==> config.mk <==
export PLATFORM = ihp-sg13g2
export DESIGN_NAME = fetch_sequencer
export DESIGN_NICKNAME = d
export VERILOG_FILES = /design/src/rtl/fetch_pkg.sv /design/src/rtl/fetch_sequencer_prog_rom.sv /design/src/rtl/fetch_sequencer.sv
export SDC_FILE = /design/constraint.sdc
export NUM_CORES = 1
export LEC_CHECK = 0
export BUFFER_PORTS_ARGS = -buffer_cell sg13g2_buf_2
export CAP_MARGIN = 0
export CORE_MARGIN = 24
export CORE_UTILIZATION = 40
export DETAILED_ROUTE_END_ITERATION = 16
export PLACE_DENSITY = 0.6
export SYNTH_ARGS = -nofsm -noshare
export SYNTH_HDL_FRONTEND = slang
export SYNTH_HIERARCHICAL = 1
export SYNTH_SLANG_ARGS = --single-unit
==> constraint.sdc <==
create_clock -name clk -period 1.16 [get_ports clk]
set_input_delay 0.174 -clock clk [delete_from_list [all_inputs] [get_ports clk]]
set_output_delay 0.174 -clock clk [all_outputs]
set_load 0.01 [all_outputs]
==> src/rtl/fetch_pkg.sv <==
// Shared types and constants for the instruction fetch sequencer.
package fetch_pkg;

  // Sequencer states.
  typedef enum logic [1:0] {
    IDLE   = 2'd0,
    FETCH  = 2'd1,
    VALID  = 2'd2,
    HALTED = 2'd3
  } state_t;

  // Opcode (upper 4 bits of a word) that stops the sequencer.
  localparam logic [3:0] HLT_OP = 4'hF;

  // Built-in program: the leftmost word lives at address 0.
  localparam int DEFAULT_LEN = 7;
  localparam logic [DEFAULT_LEN*8-1:0] DEFAULT_PROG =
    {8'h22, 8'h2D, 8'h38, 8'h17, 8'h31, 8'h07, 8'h43};

  // Word idx of the built-in program, zero beyond its end.
  function automatic logic [7:0] default_word(input int idx);
    if (idx < 0 || idx >= DEFAULT_LEN) return 8'h00;
    return DEFAULT_PROG[(DEFAULT_LEN-1-idx)*8 +: 8];
  endfunction

endpackage

==> src/rtl/fetch_sequencer_prog_rom.sv <==
// Program ROM with a registered read port. Contents come from the
// package program, or from an explicit image when USE_IMAGE is set
// (word i at bits [i*WORD_W +: WORD_W]). Addresses at or beyond
// PROG_LEN read as zero.
module prog_rom
  import fetch_pkg::*;
#(
  parameter int ADDR_W   = 4,
  parameter int WORD_W   = 8,
  parameter int PROG_LEN = 7,
  parameter bit USE_IMAGE = 1'b0,
  parameter logic [WORD_W*(2**ADDR_W)-1:0] PROG_IMAGE = '0
) (
  input  logic              clk,
  input  logic              rst,
  input  logic              rd_en,
  input  logic [ADDR_W-1:0] addr,
  output logic [WORD_W-1:0] data
);

  localparam int DEPTH = 2**ADDR_W;

  // Contents of one ROM location, resolved at elaboration.
  function automatic logic [WORD_W-1:0] init_word(input int idx);
    if (idx >= PROG_LEN) return '0;
    if (USE_IMAGE) return PROG_IMAGE[idx*WORD_W +: WORD_W];
    return WORD_W'(default_word(idx));
  endfunction

  logic [WORD_W-1:0] mem [DEPTH];

  // Constant ROM contents, one word per location.
  for (genvar i = 0; i < DEPTH; i++) begin : g_init
    assign mem[i] = init_word(i);
  end

  // Registered read; the word is held between reads.
  // NOTE: only the read register is reset; the array is constant and
  // resetting storage would just turn it into a wide register bank.
  always_ff @(posedge clk) begin
    if (rst) begin
      data <= '0;
    end else if (rd_en) begin
      data <= mem[addr];
    end
  end

endmodule

==> src/rtl/fetch_sequencer.sv <==
// Instruction fetch sequencer: walks the program ROM, presents one word
// at a time on a valid/ready handshake, follows jumps and stops on the
// halt opcode or when the next address leaves the program.
module fetch_sequencer
  import fetch_pkg::*;
#(
  parameter int ADDR_W   = 4,
  parameter int WORD_W   = 8,
  parameter int PROG_LEN = 7,
  parameter bit USE_IMAGE = 1'b0,
  parameter logic [WORD_W*(2**ADDR_W)-1:0] PROG_IMAGE = '0
) (
  input  logic              clk,
  input  logic              rst,
  input  logic              start,
  input  logic              jump_en,
  input  logic [ADDR_W-1:0] jump_addr,
  input  logic              instr_ready,
  output logic [WORD_W-1:0] instr,
  output logic              instr_valid,
  output logic [ADDR_W-1:0] pc,
  output logic              halted
);

  // One extra bit so PROG_LEN == 2**ADDR_W is representable.
  localparam logic [ADDR_W:0] LEN = (ADDR_W+1)'(PROG_LEN);

  state_t            state;
  logic              rd_en;
  logic              accept;
  logic              is_hlt;
  logic              in_range;
  logic [ADDR_W-1:0] next_pc;

  prog_rom #(
    .ADDR_W    (ADDR_W),
    .WORD_W    (WORD_W),
    .PROG_LEN  (PROG_LEN),
    .USE_IMAGE (USE_IMAGE),
    .PROG_IMAGE(PROG_IMAGE)
  ) u_rom (
    .clk  (clk),
    .rst  (rst),
    .rd_en(rd_en),
    .addr (pc),
    .data (instr)
  );

  // Handshake decode and next-address selection.
  // NOTE: every signal gets a value before any condition so no latch
  // can be inferred.
  always_comb begin
    rd_en    = (state == FETCH);
    accept   = (state == VALID) && instr_valid && instr_ready;
    is_hlt   = (instr[WORD_W-1 -: 4] == HLT_OP);
    next_pc  = jump_en ? jump_addr : pc + ADDR_W'(1);
    in_range = ({1'b0, next_pc} < LEN);
  end

  // Sequencer FSM with registered pc, instr_valid and halted.
  // NOTE: non-blocking assignments keep every register sampling the
  // pre-edge values, independent of statement order.
  always_ff @(posedge clk) begin
    if (rst) begin
      state       <= IDLE;
      pc          <= '0;
      instr_valid <= 1'b0;
      halted      <= 1'b0;
    end else begin
      case (state)
        IDLE: begin
          if (start) begin
            pc    <= '0;
            state <= FETCH;
          end
        end
        FETCH: begin
          state       <= VALID;
          instr_valid <= 1'b1;
        end
        VALID: begin
          if (accept) begin
            instr_valid <= 1'b0;
            if (is_hlt) begin
              // Halt opcode: keep pc on the halting word, ignore jumps.
              state  <= HALTED;
              halted <= 1'b1;
            end else begin
              pc <= next_pc;
              if (in_range) begin
                state <= FETCH;
              end else begin
                state  <= HALTED;
                halted <= 1'b1;
              end
            end
          end
        end
        HALTED: begin
          if (start) begin
            pc     <= '0;
            halted <= 1'b0;
            state  <= FETCH;
          end
        end
        default: begin
          state       <= IDLE;
          instr_valid <= 1'b0;
          halted      <= 1'b0;
        end
      endcase
    end
  end

endmodule

==> results.rst, run 1 <==
.. list-table::
   :header-rows: 1

   * - Metric
     - Value
   * - Cell types occupying the most area after synthesis
     - sg13g2_dfrbpq_1 (43%), sg13g2_o21ai_1 (8.5%), sg13g2_a21oi_1 (5.3%)
   * - Fraction of final layout cells sized beyond drive strength 1
     - 18.2%
   * - Final setup skew
     - 5.45 ps
   * - Post-synthesis to final-layout area growth
     - 22.5%
   * - Number of slew-limit violations in the final report
     - 0
   * - Standard-cell rows
     - 16
   * - Crit Reg-Reg Endpoint
     - u_rom/data[2]$_SDFFE_PP0P_
   * - Length in cells of the worst reg-to-reg path
     - 6
   * - Number of buffers on the longest clock path
     - 2
   * - Class of the most critical hold timing path
     - in2reg
   * - Crit path to
     - u_rom/data[2]$_SDFFE_PP0P_
   * - Switching power
     - 197 uW
   * - Number of maximum-capacitance violations
     - 0
   * - Number of DRC violations after detailed-routing iteration 0
     - 89
   * - Distinct cell type count after synthesis
     - 25
   * - Total chip power
     - 1.07 mW
   * - Setup_tns
     - 0 ps
   * - Synthesized flop and latch total
     - 15
   * - Total Routed Length
     - 3570 um
   * - Number of nets with antenna violations after routing
     - 0
   * - CP required
     - 1220 ps
   * - Global-route wire length before repair
     - 5640 um
   * - Minimum setup slack among reg-to-reg paths
     - 130 ps
   * - Number of tap cells added at floorplan
     - 0
   * - Placed wire-length estimate
     - 2920 um
   * - Total via count in the routed design
     - 928
   * - Worst Path Max Fanout
     - 8
   * - Final count of negative-setup-slack endpoints
     - 0
   * - Ports
     - 23
   * - CP endpoint kind
     - flip-flop
   * - Min Hold Slack
     - 201 ps
   * - Final Net Count
     - 175
   * - Beginning of the critical path
     - state[1]$_SDFFE_PP0P_
   * - Most repeated cell in the gate-level netlist after synthesis
     - sg13g2_o21ai_1
   * - Port Buffers
     - 21
   * - Vias in the first global route
     - 940
   * - Number of hold violations in the final report
     - 0
   * - Root buf cell
     - sg13g2_buf_2
   * - Wire length the detailed router placed on Metal2
     - 1820 um
   * - Cell breakdown of the critical path
     - buf_1, nor2_1, buf_2, buf_8, nand4_1, a21oi_1
   * - Initial core utilization
     - 43.4%
   * - Clk network pwr share
     - 19.2%
   * - Share of the synthesized area in the top cell type
     - 42.9%
   * - Yosys synthesis warning count
     - 4
   * - Cell internal pwr
     - 869 uW
   * - Die span in y
     - 113 um
   * - Setup slack at placement
     - 142 ps
   * - Number of optimization iterations in the first detailed-route pass
     - 4
   * - CTS sink cnt
     - 15
   * - Worst-skew pair later-pin latency
     - 190 ps
   * - Number of buffers inserted by hold repair at cts
     - 0
   * - Largest net degree at the start of global routing
     - 9
   * - Clock slew seen by the registers of the worst setup and hold paths
     - 40 ps
   * - Stage delay of the slowest cell on the critical path
     - 210 ps
   * - Data arrival time of the critical path
     - 1090 ps
   * - Most common library cells after synthesis
     - sg13g2_o21ai_1 (16), sg13g2_dfrbpq_1 (15), sg13g2_a21oi_1 (10), sg13g2_nand2b_1 (9), sg13g2_nor2_1 (9)
   * - Power share of the sequential group
     - 68.9%
   * - Last weighted congestion value of the routability-driven placer
     - 0.470
   * - Unrepaired setup endpoints after global routing
     - no
   * - Metal4 WL
     - 52 um
   * - Synth Instances
     - 117
   * - Final critical-path share of the clock period
     - 89.0%
   * - Sequential fraction of the synthesis area
     - 42.9%
   * - # diodes
     - 0
   * - Number of stages on the worst setup path
     - 6
   * - Die Outline Area
     - 12900 um2
   * - Combinational group share of total power
     - 11.9%
   * - Detailed-route vias per instance
     - 5.62
   * - Category of the worst setup path launch point
     - flip-flop
   * - Cell taking the most area after synthesis
     - sg13g2_dfrbpq_1
   * - Switching portion of total power
     - 18.5%
   * - Cell with the largest stage delay on the worst path
     - sg13g2_dfrbpq_1
   * - Number of buffers inserted to repair setup after CTS
     - 0
   * - Die extent in x
     - 113 um
   * - Worst rel slew slack
     - 87.3%
   * - Post-Synthesis Mean Instance Area
     - 14.7 um2
   * - Reg-to-reg startpoint
     - state[1]$_SDFFE_PP0P_
   * - Number of H-tree levels
     - 2
   * - Mapped cell area
     - 1710 um2
   * - GRT Total Usage
     - 4.12%
   * - Kind of critical path
     - reg2reg
   * - Leakage component of the power
     - 123 nW
   * - Metal3 wire length
     - 1700 um
   * - Pins over their fanout limit
     - 0
   * - Count of fill cells added during filler insertion
     - 235
   * - Sum of buffers and inverters on the critical path
     - 3
   * - CTS tree
     - done
   * - Max frequency
     - 968 MHz
   * - Cell Pwr Density
     - 507 nW/um2
   * - Transition at the pin with the smallest max-transition slack
     - 319 ps
   * - Status
     - completed
   * - DR WL/cell
     - 21.6 um
   * - Initial antenna violation count
     - 0
   * - Predominant post-synthesis flop cell
     - sg13g2_dfrbpq_1
   * - Inserted Clock Buffers
     - 5
   * - Core region area
     - 3950 um2
   * - Remaining global-route overflow
     - 0
   * - Category of cells accounting for the largest share of critical-path delay
     - buffers and inverters
   * - Post-layout worst setup margin
     - 127 ps
   * - CTS-repair resized insts
     - 0
   * - Worst IR drop on VDD
     - 4.01 mV
   * - Final routed DRC violation total
     - 0
   * - Final critical path time including I/O delays and setup
     - 1030 ps
[registers in the layout, summed over array words and instances (netlist names)]
signal and cells:
halted 1, instr_valid 1, state 2, pc 4, u_rom/data 7
[worst min-delay path by stage]
stage / from / endpoint / slack [ps] / cells past startpoint
after floorplan: rst / pc[1]$_SDFFE_PP0P_ / 230 / 1
after global placement: u_rom/data[2]$_SDFFE_PP0P_ / u_rom/data[2]$_SDFFE_PP0P_ / 290 / 2
after detailed placement: u_rom/data[2]$_SDFFE_PP0P_ / u_rom/data[2]$_SDFFE_PP0P_ / 290 / 2
after CTS: instr_ready / instr_valid$_SDFFE_PP0P_ / 200 / 4
after global routing: instr_ready / instr_valid$_SDFFE_PP0P_ / 200 / 4
final: start / state[0]$_SDFFE_PP0P_ / 200 / 3
[worst min-delay path: stages]
cell and delay (ps):
sg13g2_buf_2 70, sg13g2_nand3_1 50, sg13g2_a21oi_1 60
[metal layers]
layer / part of all wire, % / track usage (%)
Metal2: 51 / 9.66
Metal3: 48 / 7.09
Metal4: 1.5 / 0
Metal5: 0 / 0
[metrics by stage]
| step | utilization, % | std cells | instance area [um2] |
|---|---|---|---|
| final | 53.2 | 165 | 2100 |
| after global routing | 53.2 | 165 | 2100 |
| after CTS | 53.2 | 165 | 2100 |
| after detailed placement | 51.9 | 159 | 2050 |
| after global placement | 51.9 | 159 | 2050 |
| after floorplan | - | 130 | 1810 |
[area by class of cell]
type / count / area [um2] / area share, %
Clock inverter: 1 / 5.44 / 0.259
Clock buffer: 5 / 45.4 / 2.16
Multi-Input combinational cell: 90 / 873 / 41.5
Timing Repair Buffer: 34 / 305 / 14.5
Sequential cell: 15 / 735 / 35.0
Inverter: 4 / 21.8 / 1.04
Tie cell: 16 / 116 / 5.53
[cells in the final DEF (no fill, tap or decap), drive strengths merged, types with 2 or more instances in the layout]
| master | n |
|---|---|
| o21ai | 16 |
| a21oi | 10 |
| nor2b | 5 |
| nor2 | 9 |
| nand3 | 5 |
| tiehi | 15 |
| nand2 | 7 |
| a221oi | 5 |
| and2 | 7 |
| nand2b | 9 |
| buf | 39 |
| dfrbpq | 15 |
| and3 | 2 |
| inv | 5 |
| nand4 | 7 |
| xnor2 | 3 |
[logic make-up after synthesis]
kind of cell	Yosys count	share of synthesized area, %
AND/OR/NAND/NOR	55	29.5
AO/OA/AOI/OAI	31	18.0
flip-flops	15	42.9
buffers and inverters	9	4.97
XOR/XNOR	4	3.39
other	3	1.27
[power by group through the flow]
stage | clock network [mW] | logic [mW] | registers (mW)
finish | 0.204 | 0.127 | 0.735
global route | 0.230 | 0.143 | 0.736
CTS | 0.208 | 0.128 | 0.735
detailed placement | 0 | 0.126 | 0.745
global placement | 0 | 0.125 | 0.744
floorplan | 0 | 0.0676 | 0.749
Note: power is estimated with default switching activity, not from simulation.
==> run 2, diff against run 1 <==
- PLACE_DENSITY: 0.6 -> 0.62
- clock period: 1.16 -> 0.9 ns (I/O delays scaled with it)
==> results.rst, run 2 (same netlist as run 1, synthesis figures left out) <==
.. list-table::
   :header-rows: 1

   * - Metric
     - Value
   * - Status
     - finished with violations (was completed)
   * - Violations in the final reports
     - negative setup slack
   * - Final Net Count
     - 188 (was 175)
   * - Cell area reported after detailed placement
     - 2100 um2 (was 2050 um2)
   * - Pins over their fanout limit
     - 0 (unchanged)
   * - Registers with the highest flip-flop counts
     - u_rom/data: 7 flops, pc: 4 flops, state: 2 flops (unchanged)
   * - Post-layout instance area
     - 2210 um2 (was 2100 um2)
   * - Combinational group share of total power
     - 12.6% (was 11.9%)
   * - Fraction of final layout cells sized beyond drive strength 1
     - 21.8% (was 18.2%)
   * - Switching power
     - 259 uW (was 197 uW)
   * - CP required
     - 950 ps (was 1220 ps)
   * - Post-synthesis to final-layout area growth
     - 28.9% (was 22.5%)
   * - Die Outline Area
     - 12900 um2 (unchanged)
   * - Final Non-Filler Cells
     - 179 (was 165)
   * - Standard-cell rows
     - 16 (unchanged)
   * - Placed wire-length estimate
     - 2970 um (was 2920 um)
   * - Largest net degree at the start of global routing
     - 9 (unchanged)
   * - Clock slew seen by the registers of the worst setup and hold paths
     - 50 ps (was 40 ps)
   * - Class of the most critical hold timing path
     - in2reg (unchanged)
   * - Cell with the largest stage delay on the worst path
     - sg13g2_dfrbpq_2 (was sg13g2_dfrbpq_1)
   * - Cell breakdown of the critical path
     - buf_1, buf_1, nand4_1, a21oi_1 (was buf_1, nor2_1, buf_2, buf_8, nand4_1, a21oi_1)
   * - Number of optimization iterations in the first detailed-route pass
     - 4 (unchanged)
   * - Die span in y
     - 113 um (unchanged)
   * - Min Hold Slack
     - 174 ps (was 201 ps)
   * - Global-route wire length before repair
     - 5560 um (was 5640 um)
   * - Worst rel slew slack
     - 92.5% (was 87.3%)
   * - Switching portion of total power
     - 18.5% (about the same)
   * - Root buf cell
     - sg13g2_buf_2 (unchanged)
   * - Largest Register
     - u_rom/data (unchanged)
   * - Max reg flops
     - 7 (unchanged)
   * - Post-layout worst setup margin
     - -6.91 ps (was 127 ps)
   * - GRT Total Usage
     - 4.09% (was 4.12%)
   * - Final setup skew
     - 6.65 ps (was 5.45 ps)
   * - Vias in the first global route
     - 962 (was 940)
   * - Reg-to-reg startpoint
     - pc[2]$_SDFFE_PP0P_ (was state[1]$_SDFFE_PP0P_)
   * - Clk network pwr share
     - 19.7% (was 19.2%)
   * - Leakage component of the power
     - 112 nW (was 123 nW)
   * - Stage delay of the slowest cell on the critical path
     - 210 ps (about the same)
   * - Data arrival time of the critical path
     - 960 ps (was 1090 ps)
   * - Total chip power
     - 1.40 mW (was 1.07 mW)
   * - Inserted Clock Buffers
     - 5 (unchanged)
   * - Initial core utilization
     - 43.4% (unchanged)
   * - Max frequency
     - 1100 MHz (was 968 MHz)
   * - Beginning of the critical path
     - pc[2]$_SDFFE_PP0P_ (was state[1]$_SDFFE_PP0P_)
   * - Transition at the pin with the smallest max-transition slack
     - 188 ps (was 319 ps)
   * - Number of cells in the design after placement
     - 167 (was 159)
   * - Remaining global-route overflow
     - 0 (unchanged)
   * - Last weighted congestion value of the routability-driven placer
     - 0.488 (was 0.470)
   * - Total Routed Length
     - 3660 um (was 3570 um)
   * - Worst IR drop on VDD
     - 4.79 mV (was 4.01 mV)
   * - Kind of critical path
     - reg2reg (unchanged)
   * - Number of tap cells added at floorplan
     - 0 (unchanged)
   * - Number of slew-limit violations in the final report
     - 0 (unchanged)
   * - Final critical path time including I/O delays and setup
     - 907 ps (was 1030 ps)
   * - Worst hold path startpoint
     - start (unchanged)
   * - Number of H-tree levels
     - 2 (unchanged)
   * - Count of fill cells added during filler insertion
     - 257 (was 235)
   * - Total via count in the routed design
     - 969 (was 928)
   * - CTS sink cnt
     - 15 (unchanged)
   * - Number of maximum-capacitance violations
     - 0 (unchanged)
   * - Worst-skew pair later-pin latency
     - 190 ps (about the same)
   * - Most common library cell in the layout ignoring fill and taps
     - sg13g2_buf_2 (unchanged)
   * - Critical Path Most Common Cell
     - sg13g2_buf_1
   * - Number of DRC violations after detailed-routing iteration 0
     - 64 (was 89)
   * - DR WL/cell
     - 20.5 um (was 21.6 um)
   * - Number of buffers on the longest clock path
     - 2 (unchanged)
   * - Number of hold violations in the final report
     - 0 (unchanged)
   * - Die extent in x
     - 113 um (unchanged)
   * - Ports
     - 23 (unchanged)
   * - Category of the worst setup path launch point
     - flip-flop (unchanged)
   * - Final critical-path share of the clock period
     - 101% (was 89.0%)
   * - Setup slack at placement
     - -6.90 ps (was 142 ps)
   * - Final count of negative-setup-slack endpoints
     - 2 (was 0)
   * - Commonest non-fill, non-tap cells in the layout
     - sg13g2_buf_2 (31), sg13g2_buf_1 (22), sg13g2_o21ai_1 (16), sg13g2_tiehi (15), sg13g2_dfrbpq_1 (12) (was sg13g2_buf_2 (28), sg13g2_o21ai_1 (16), sg13g2_dfrbpq_1 (15), sg13g2_tiehi (15))
   * - Number of nets with antenna violations after routing
     - 0 (unchanged)
   * - # diodes
     - 0 (unchanged)
   * - CTS tree
     - done (unchanged)
   * - Port Buffers
     - 21 (unchanged)
   * - CP endpoint kind
     - flip-flop (unchanged)
   * - Worst Path Max Fanout
     - 7 (was 8)
   * - Final routed DRC violation total
     - 0 (unchanged)
   * - Cell Pwr Density
     - 633 nW/um2 (was 507 nW/um2)
   * - Core region area
     - 3950 um2 (unchanged)
   * - Initial antenna violation count
     - 0 (unchanged)
   * - Detailed-route vias per instance
     - 5.41 (was 5.62)
   * - Unrepaired setup endpoints after global routing
     - yes (was no)
   * - Power share of the sequential group
     - 67.7% (was 68.9%)
   * - Cell internal pwr
     - 1.14 mW (was 869 uW)
==> run 2: changes by cell type in the layout (fill, tap and decap cells not counted), moves of 3 or more <==
cell             change
sg13g2_buf_1        +12
sg13g2_buf_2         +3
sg13g2_dfrbpq_1      -3
sg13g2_dfrbpq_2      +3
==> run 2: repair_timing <==
item,4_1_cts,5_1_grt
setup buffers,2,3
pin swaps,4,11
gates cloned,0,0
gates resized for setup,1,5
endpoints found under the setup margin,4,9
endpoints found under the hold margin,0,0
hold buffers,0,0
==> run 2: worst max-delay path, delay by kind of cell (launching register included) <==
family | cells | cell delay (ps)
AO/OA/AOI/OAI | 1 | 110
buffers and inverters | 2 | 320
flip-flops | 1 | 210
AND/OR/NAND/NOR | 1 | 150
==> run 2: metal layers <==
layer / GRT usage (%) / wire [um]
Metal5: 0 / 0
Metal4: 0.0746 / 109
Metal3: 6.72 / 1700
Metal2: 9.93 / 1860
==> run 2: final cells by class <==
cell class	instances	area [um2]	share of cell area [%]
inverters	4	21.8	0.985
tie cells	16	116	5.25
flip-flops and latches	15	740	33.5
repair buffers	47	388	17.6
clock inverters	1	5.44	0.246
multi-input cells	90	885	40.1
clock buffers	6	52.6	2.38
==> run 2: per-stage QoR <==
step	TNS (ps)	utilization, %
finish	-13.8	56.0
global route	-420	56.0
CTS	-18.9	55.1
detailed placement	-18.7	53.1
global placement	0	53.1
floorplan	-24.0	-
==> run 2: power groups by stage <==
stage                     clock, mW  sequential [mW]  combinational (mW)
after global placement            0            0.959               0.163
after CTS                     0.286            0.946               0.168
after floorplan                   0            0.968              0.0881
final                         0.275            0.947               0.176
after global routing          0.319            0.946               0.198
after detailed placement          0            0.959               0.165
==> run 2: final timing paths <==
| check | to | slack [ps] | cells after the start |
|---|---|---|---|
| max | u_rom/data[6]$_SDFFE_PP0P_ | -7 | 4 |
| min | state[0]$_SDFFE_PP0P_ | 170 | 3 |
| max reg2reg | u_rom/data[6]$_SDFFE_PP0P_ | -7 | 4 |
| min reg2reg | u_rom/data[2]$_SDFFE_PP0P_ | 310 | 2 |
==> run 3, diff against run 2 <==
- ABC_AREA: unset -> 1
- PLACE_DENSITY: 0.62 -> 0.63
==> results.rst, run 3 <==
.. list-table::
   :header-rows: 1

   * - Metric
     - Value
   * - Post-layout worst setup margin
     - -108 ps (was -6.91 ps)
   * - Category of the worst setup path launch point
     - flip-flop (unchanged)
   * - Switching portion of total power
     - 27.1% (was 18.5%)
   * - Length in cells of the worst reg-to-reg path
     - 10 (was 4)
   * - Port Buffers
     - 21 (unchanged)
   * - Die span in y
     - 111 um (was 113 um)
   * - Cell taking the most area after synthesis
     - sg13g2_dfrbpq_1 (unchanged)
   * - Area fraction in compound gates after synthesis
     - 13.2% (was 18.0%)
   * - Unrepaired setup endpoints after global routing
     - yes (unchanged)
   * - Most repeated cell in the gate-level netlist after synthesis
     - sg13g2_nand2_1 (was sg13g2_o21ai_1)
   * - Number of buffers on the longest clock path
     - 2 (unchanged)
   * - Final critical path time including I/O delays and setup
     - 1010 ps (was 907 ps)
   * - Post-synthesis to final-layout area growth
     - 42.3% (was 28.9%)
   * - Max reg flops
     - 7 (unchanged)
   * - Fraction of final layout cells sized beyond drive strength 1
     - 30.7% (was 21.8%)
   * - Post-Synthesis Mean Instance Area
     - 13.4 um2 (was 14.7 um2)
   * - Simple-gate share of the synthesized area
     - 32.1% (was 29.5%)
   * - Status
     - finished with violations (unchanged)
   * - Leakage component of the power
     - 106 nW (was 112 nW)
   * - Synth Instances
     - 119 (was 117)
   * - Total chip power
     - 1.94 mW (was 1.40 mW)
   * - Number of maximum-capacitance violations
     - 0 (unchanged)
   * - Worst IR drop on VDD
     - 10.3 mV (was 4.79 mV)
   * - Largest family of logic cells by synthesized area
     - simple AND/OR/NAND/NOR gates (unchanged)
   * - Cell area reported after detailed placement
     - 2050 um2 (was 2100 um2)
   * - Post-layout instance area
     - 2270 um2 (was 2210 um2)
   * - Final setup skew
     - 11.4 ps (was 6.65 ps)
   * - Number of DRC violations after detailed-routing iteration 0
     - 69 (was 64)
   * - Min Hold Slack
     - 108 ps (was 174 ps)
   * - Transition at the pin with the smallest max-transition slack
     - 163 ps (was 188 ps)
   * - Worst hold path startpoint
     - rst (was start)
   * - Hold worst-path end
     - pc[3]$_SDFFE_PP0P_ (was state[0]$_SDFFE_PP0P_)
   * - Number of H-tree levels
     - 2 (unchanged)
   * - Worst-skew pair later-pin latency
     - 190 ps (about the same)
   * - Count of fill cells added during filler insertion
     - 224 (was 257)
   * - CP endpoint kind
     - flip-flop (unchanged)
   * - Initial core utilization
     - 41.9% (was 43.4%)
   * - Pins over their fanout limit
     - 0 (unchanged)
   * - Class of the most critical hold timing path
     - in2reg (unchanged)
   * - Die Outline Area
     - 12400 um2 (was 12900 um2)
   * - Cell types occupying the most area after synthesis
     - sg13g2_dfrbpq_1 (46%), sg13g2_nand2_1 (12%), sg13g2_a21oi_1 (9.7%) (was sg13g2_dfrbpq_1 (43%), sg13g2_o21ai_1 (8.5%), sg13g2_a21oi_1 (5.3%))
   * - Share of the synthesized area in the top cell type
     - 46.1% (was 42.9%)
   * - Total via count in the routed design
     - 938 (was 969)
   * - Cell internal pwr
     - 1.41 mW (was 1.14 mW)
   * - Core region area
     - 3800 um2 (was 3950 um2)
   * - Final routed DRC violation total
     - 0 (unchanged)
   * - Synthesized flop and latch total
     - 15 (unchanged)
   * - Die extent in x
     - 111 um (was 113 um)
   * - Standard-cell rows
     - 16 (unchanged)
   * - Root buf cell
     - sg13g2_buf_2 (unchanged)
   * - Number of optimization iterations in the first detailed-route pass
     - 4 (unchanged)
   * - DR WL/cell
     - 18.7 um (was 20.5 um)
   * - Distinct cell type count after synthesis
     - 22 (was 25)
   * - CP required
     - 980 ps (was 950 ps)
   * - Max frequency
     - 992 MHz (was 1100 MHz)
   * - Largest net degree at the start of global routing
     - 8 (was 9)
   * - CTS tree
     - done (unchanged)
   * - Worst Path Max Fanout
     - 5 (was 7)
   * - Ports
     - 23 (unchanged)
   * - Final count of negative-setup-slack endpoints
     - 12 (was 2)
   * - Clock slew seen by the registers of the worst setup and hold paths
     - 60 ps (was 50 ps)
   * - Total Routed Length
     - 3590 um (was 3660 um)
   * - Sequential fraction of the synthesis area
     - 46.1% (was 42.9%)
   * - Kind of critical path
     - reg2reg (unchanged)
   * - Remaining global-route overflow
     - 0 (unchanged)
   * - Commonest non-fill, non-tap cells in the layout
     - sg13g2_buf_1 (30), sg13g2_buf_2 (28), sg13g2_nand2_1 (24), sg13g2_tiehi (15) (was sg13g2_buf_2 (31), sg13g2_buf_1 (22), sg13g2_o21ai_1 (16), sg13g2_tiehi (15), sg13g2_dfrbpq_1 (12))
   * - Vias in the first global route
     - 1017 (was 962)
   * - Worst rel slew slack
     - 93.5% (was 92.5%)
   * - Final Net Count
     - 200 (was 188)
   * - Violations in the final reports
     - negative setup slack (unchanged)
   * - Inserted Clock Buffers
     - 5 (unchanged)
   * - Crit Reg-Reg Endpoint
     - pc[2]$_SDFFE_PP0P_ (was u_rom/data[6]$_SDFFE_PP0P_)
   * - Most common library cell in the layout ignoring fill and taps
     - sg13g2_buf_1 (was sg13g2_buf_2)
   * - Placed wire-length estimate
     - 2840 um (was 2970 um)
   * - Detailed-route vias per instance
     - 4.89 (was 5.41)
   * - Global-route wire length before repair
     - 5950 um (was 5560 um)
   * - GRT Total Usage
     - 4.43% (was 4.09%)
   * - Final critical-path share of the clock period
     - 112% (was 101%)
   * - Reg-to-reg startpoint
     - state[0]$_SDFFE_PP0P_ (was pc[2]$_SDFFE_PP0P_)
   * - Initial antenna violation count
     - 0 (unchanged)
   * - Number of hold violations in the final report
     - 0 (unchanged)
   * - Multiplexer area fraction after synthesis
     - 0% (unchanged)
   * - Final core utilization
     - 59.7% (was 56.0%)
   * - Power share of the sequential group
     - 55.2% (was 67.7%)
   * - Number of nets with antenna violations after routing
     - 0 (unchanged)
   * - Mapped cell area
     - 1590 um2 (was 1710 um2)
   * - Number of tap cells added at floorplan
     - 0 (unchanged)
   * - Minimum setup slack among reg-to-reg paths
     - -110 ps (was -7 ps)
   * - Worst hold path cell count
     - 2 (was 3)
   * - Largest Register
     - u_rom/data (unchanged)
   * - # diodes
     - 0 (unchanged)
   * - Post-synthesis share of cell area spent on xor and xnor gates
     - 0% (was 3.39%)
   * - Combinational group share of total power
     - 29.3% (was 12.6%)
   * - Clk network pwr share
     - 15.5% (was 19.7%)
   * - Yosys synthesis warning count
     - 4 (unchanged)
   * - Predominant post-synthesis flop cell
     - sg13g2_dfrbpq_1 (unchanged)
   * - Data arrival time of the critical path
     - 1090 ps (was 960 ps)
   * - Switching power
     - 527 uW (was 259 uW)
   * - Most common library cells after synthesis
     - sg13g2_nand2_1 (27), sg13g2_a21oi_1 (17), sg13g2_dfrbpq_1 (15), sg13g2_nor2_1 (11) (was sg13g2_o21ai_1 (16), sg13g2_dfrbpq_1 (15), sg13g2_a21oi_1 (10), sg13g2_nand2b_1 (9), sg13g2_nor2_1 (9))
   * - Cell Pwr Density
     - 855 nW/um2 (was 633 nW/um2)
   * - Last weighted congestion value of the routability-driven placer
     - 0.497 (was 0.488)
   * - Registers with the highest flip-flop counts
     - u_rom/data: 7 flops, pc: 4 flops, state: 2 flops (unchanged)
   * - Number of slew-limit violations in the final report
     - 0 (unchanged)
   * - CTS sink cnt
     - 15 (unchanged)
run 3: cell count changes in the layout (fill, tap and decap cells not counted), sizes merged, moves of 6 or more:
cell    change
nand2      +22
inv        +11
buf         +7
a21oi       +7
nand2b      -7
o21ai      -11
and2        -7
nand4       -6
run 3: stage by stage:
step	std cells	setup slack, ps	setup TNS [ps]
after floorplan	132	-87.3	-277
after global placement	173	-31.8	-65.8
after global routing	192	-196	-1680
final	192	-108	-750
after CTS	188	-69.2	-415
after detailed placement	173	-63.6	-241
run 3: worst max-delay path by stage:
stage                               start                  end  slack, ps
detailed placement  state[0]$_SDFFE_PP0P_   pc[2]$_SDFFE_PP0P_        -60
global route        state[1]$_SDFFE_PP0P_   pc[3]$_SDFFE_PP0P_       -200
CTS                 state[0]$_SDFFE_PP0P_   pc[2]$_SDFFE_PP0P_        -70
finish              state[0]$_SDFFE_PP0P_   pc[2]$_SDFFE_PP0P_       -110
floorplan           state[0]$_SDFFE_PP0P_   pc[2]$_SDFFE_PP0P_        -90
global placement       pc[0]$_SDFFE_PP0P_  halted$_SDFFE_PP0P_        -30
run 3: critical path, stage by stage (launching register included):
cell	delay, ps
sg13g2_dfrbpq_2	200
sg13g2_inv_4	30
sg13g2_nand2_2	80
sg13g2_inv_4	30
sg13g2_nand3_1	90
sg13g2_nand3_1	80
sg13g2_nand2_2	60
sg13g2_nor2_2	120
sg13g2_inv_2	70
sg13g2_o21ai_1	90
sg13g2_a21oi_1	40
run 3: what timing repair did:
action,CTS,global route
resized for setup,5,14
hold buffers,0,0
setup endpoints to repair,11,15
setup buffers,7,6
pin swaps,11,11
run 3: power groups by stage:
| stage | clock network (mW) | registers, mW | logic [mW] |
|---|---|---|---|
| after floorplan | 0 | 1.10 | 0.254 |
| after global placement | 0 | 1.08 | 0.474 |
| after detailed placement | 0 | 1.08 | 0.493 |
| after CTS | 0.314 | 1.07 | 0.517 |
| after global routing | 0.352 | 1.08 | 0.640 |
| final | 0.302 | 1.07 | 0.568 |
run 3: logic make-up (layout without fill, tap and decap cells):
family          Yosys count  count (layout)
compound gates           23              23
buf+inv                  16              76
flops                    15              15
other cells               3              16
simple gates             62              62
run 3: per-layer routing:
| metal | GRT usage [%] | wire length, um | vias up |
|---|---|---|---|
| Metal2 | 11.9 | 1990 | 399 |
| Metal4 | 0 | 91 | 0 |
| Metal5 | 0 | 0 | - |
| Metal3 | 6.49 | 1510 | 18 |
| Metal1 | - | - | 521 |
run 3: area by class of cell:
cell class                 count  area, um2  area share, %
multi-input combinational     85        787           34.7
timing repair buffer          53        450           19.8
inverter                      15        109           4.80
tie                           16        116           5.12
sequential                    15        742           32.7
clock inverter                 1       5.44          0.240
clock buffer                   7       59.9           2.64
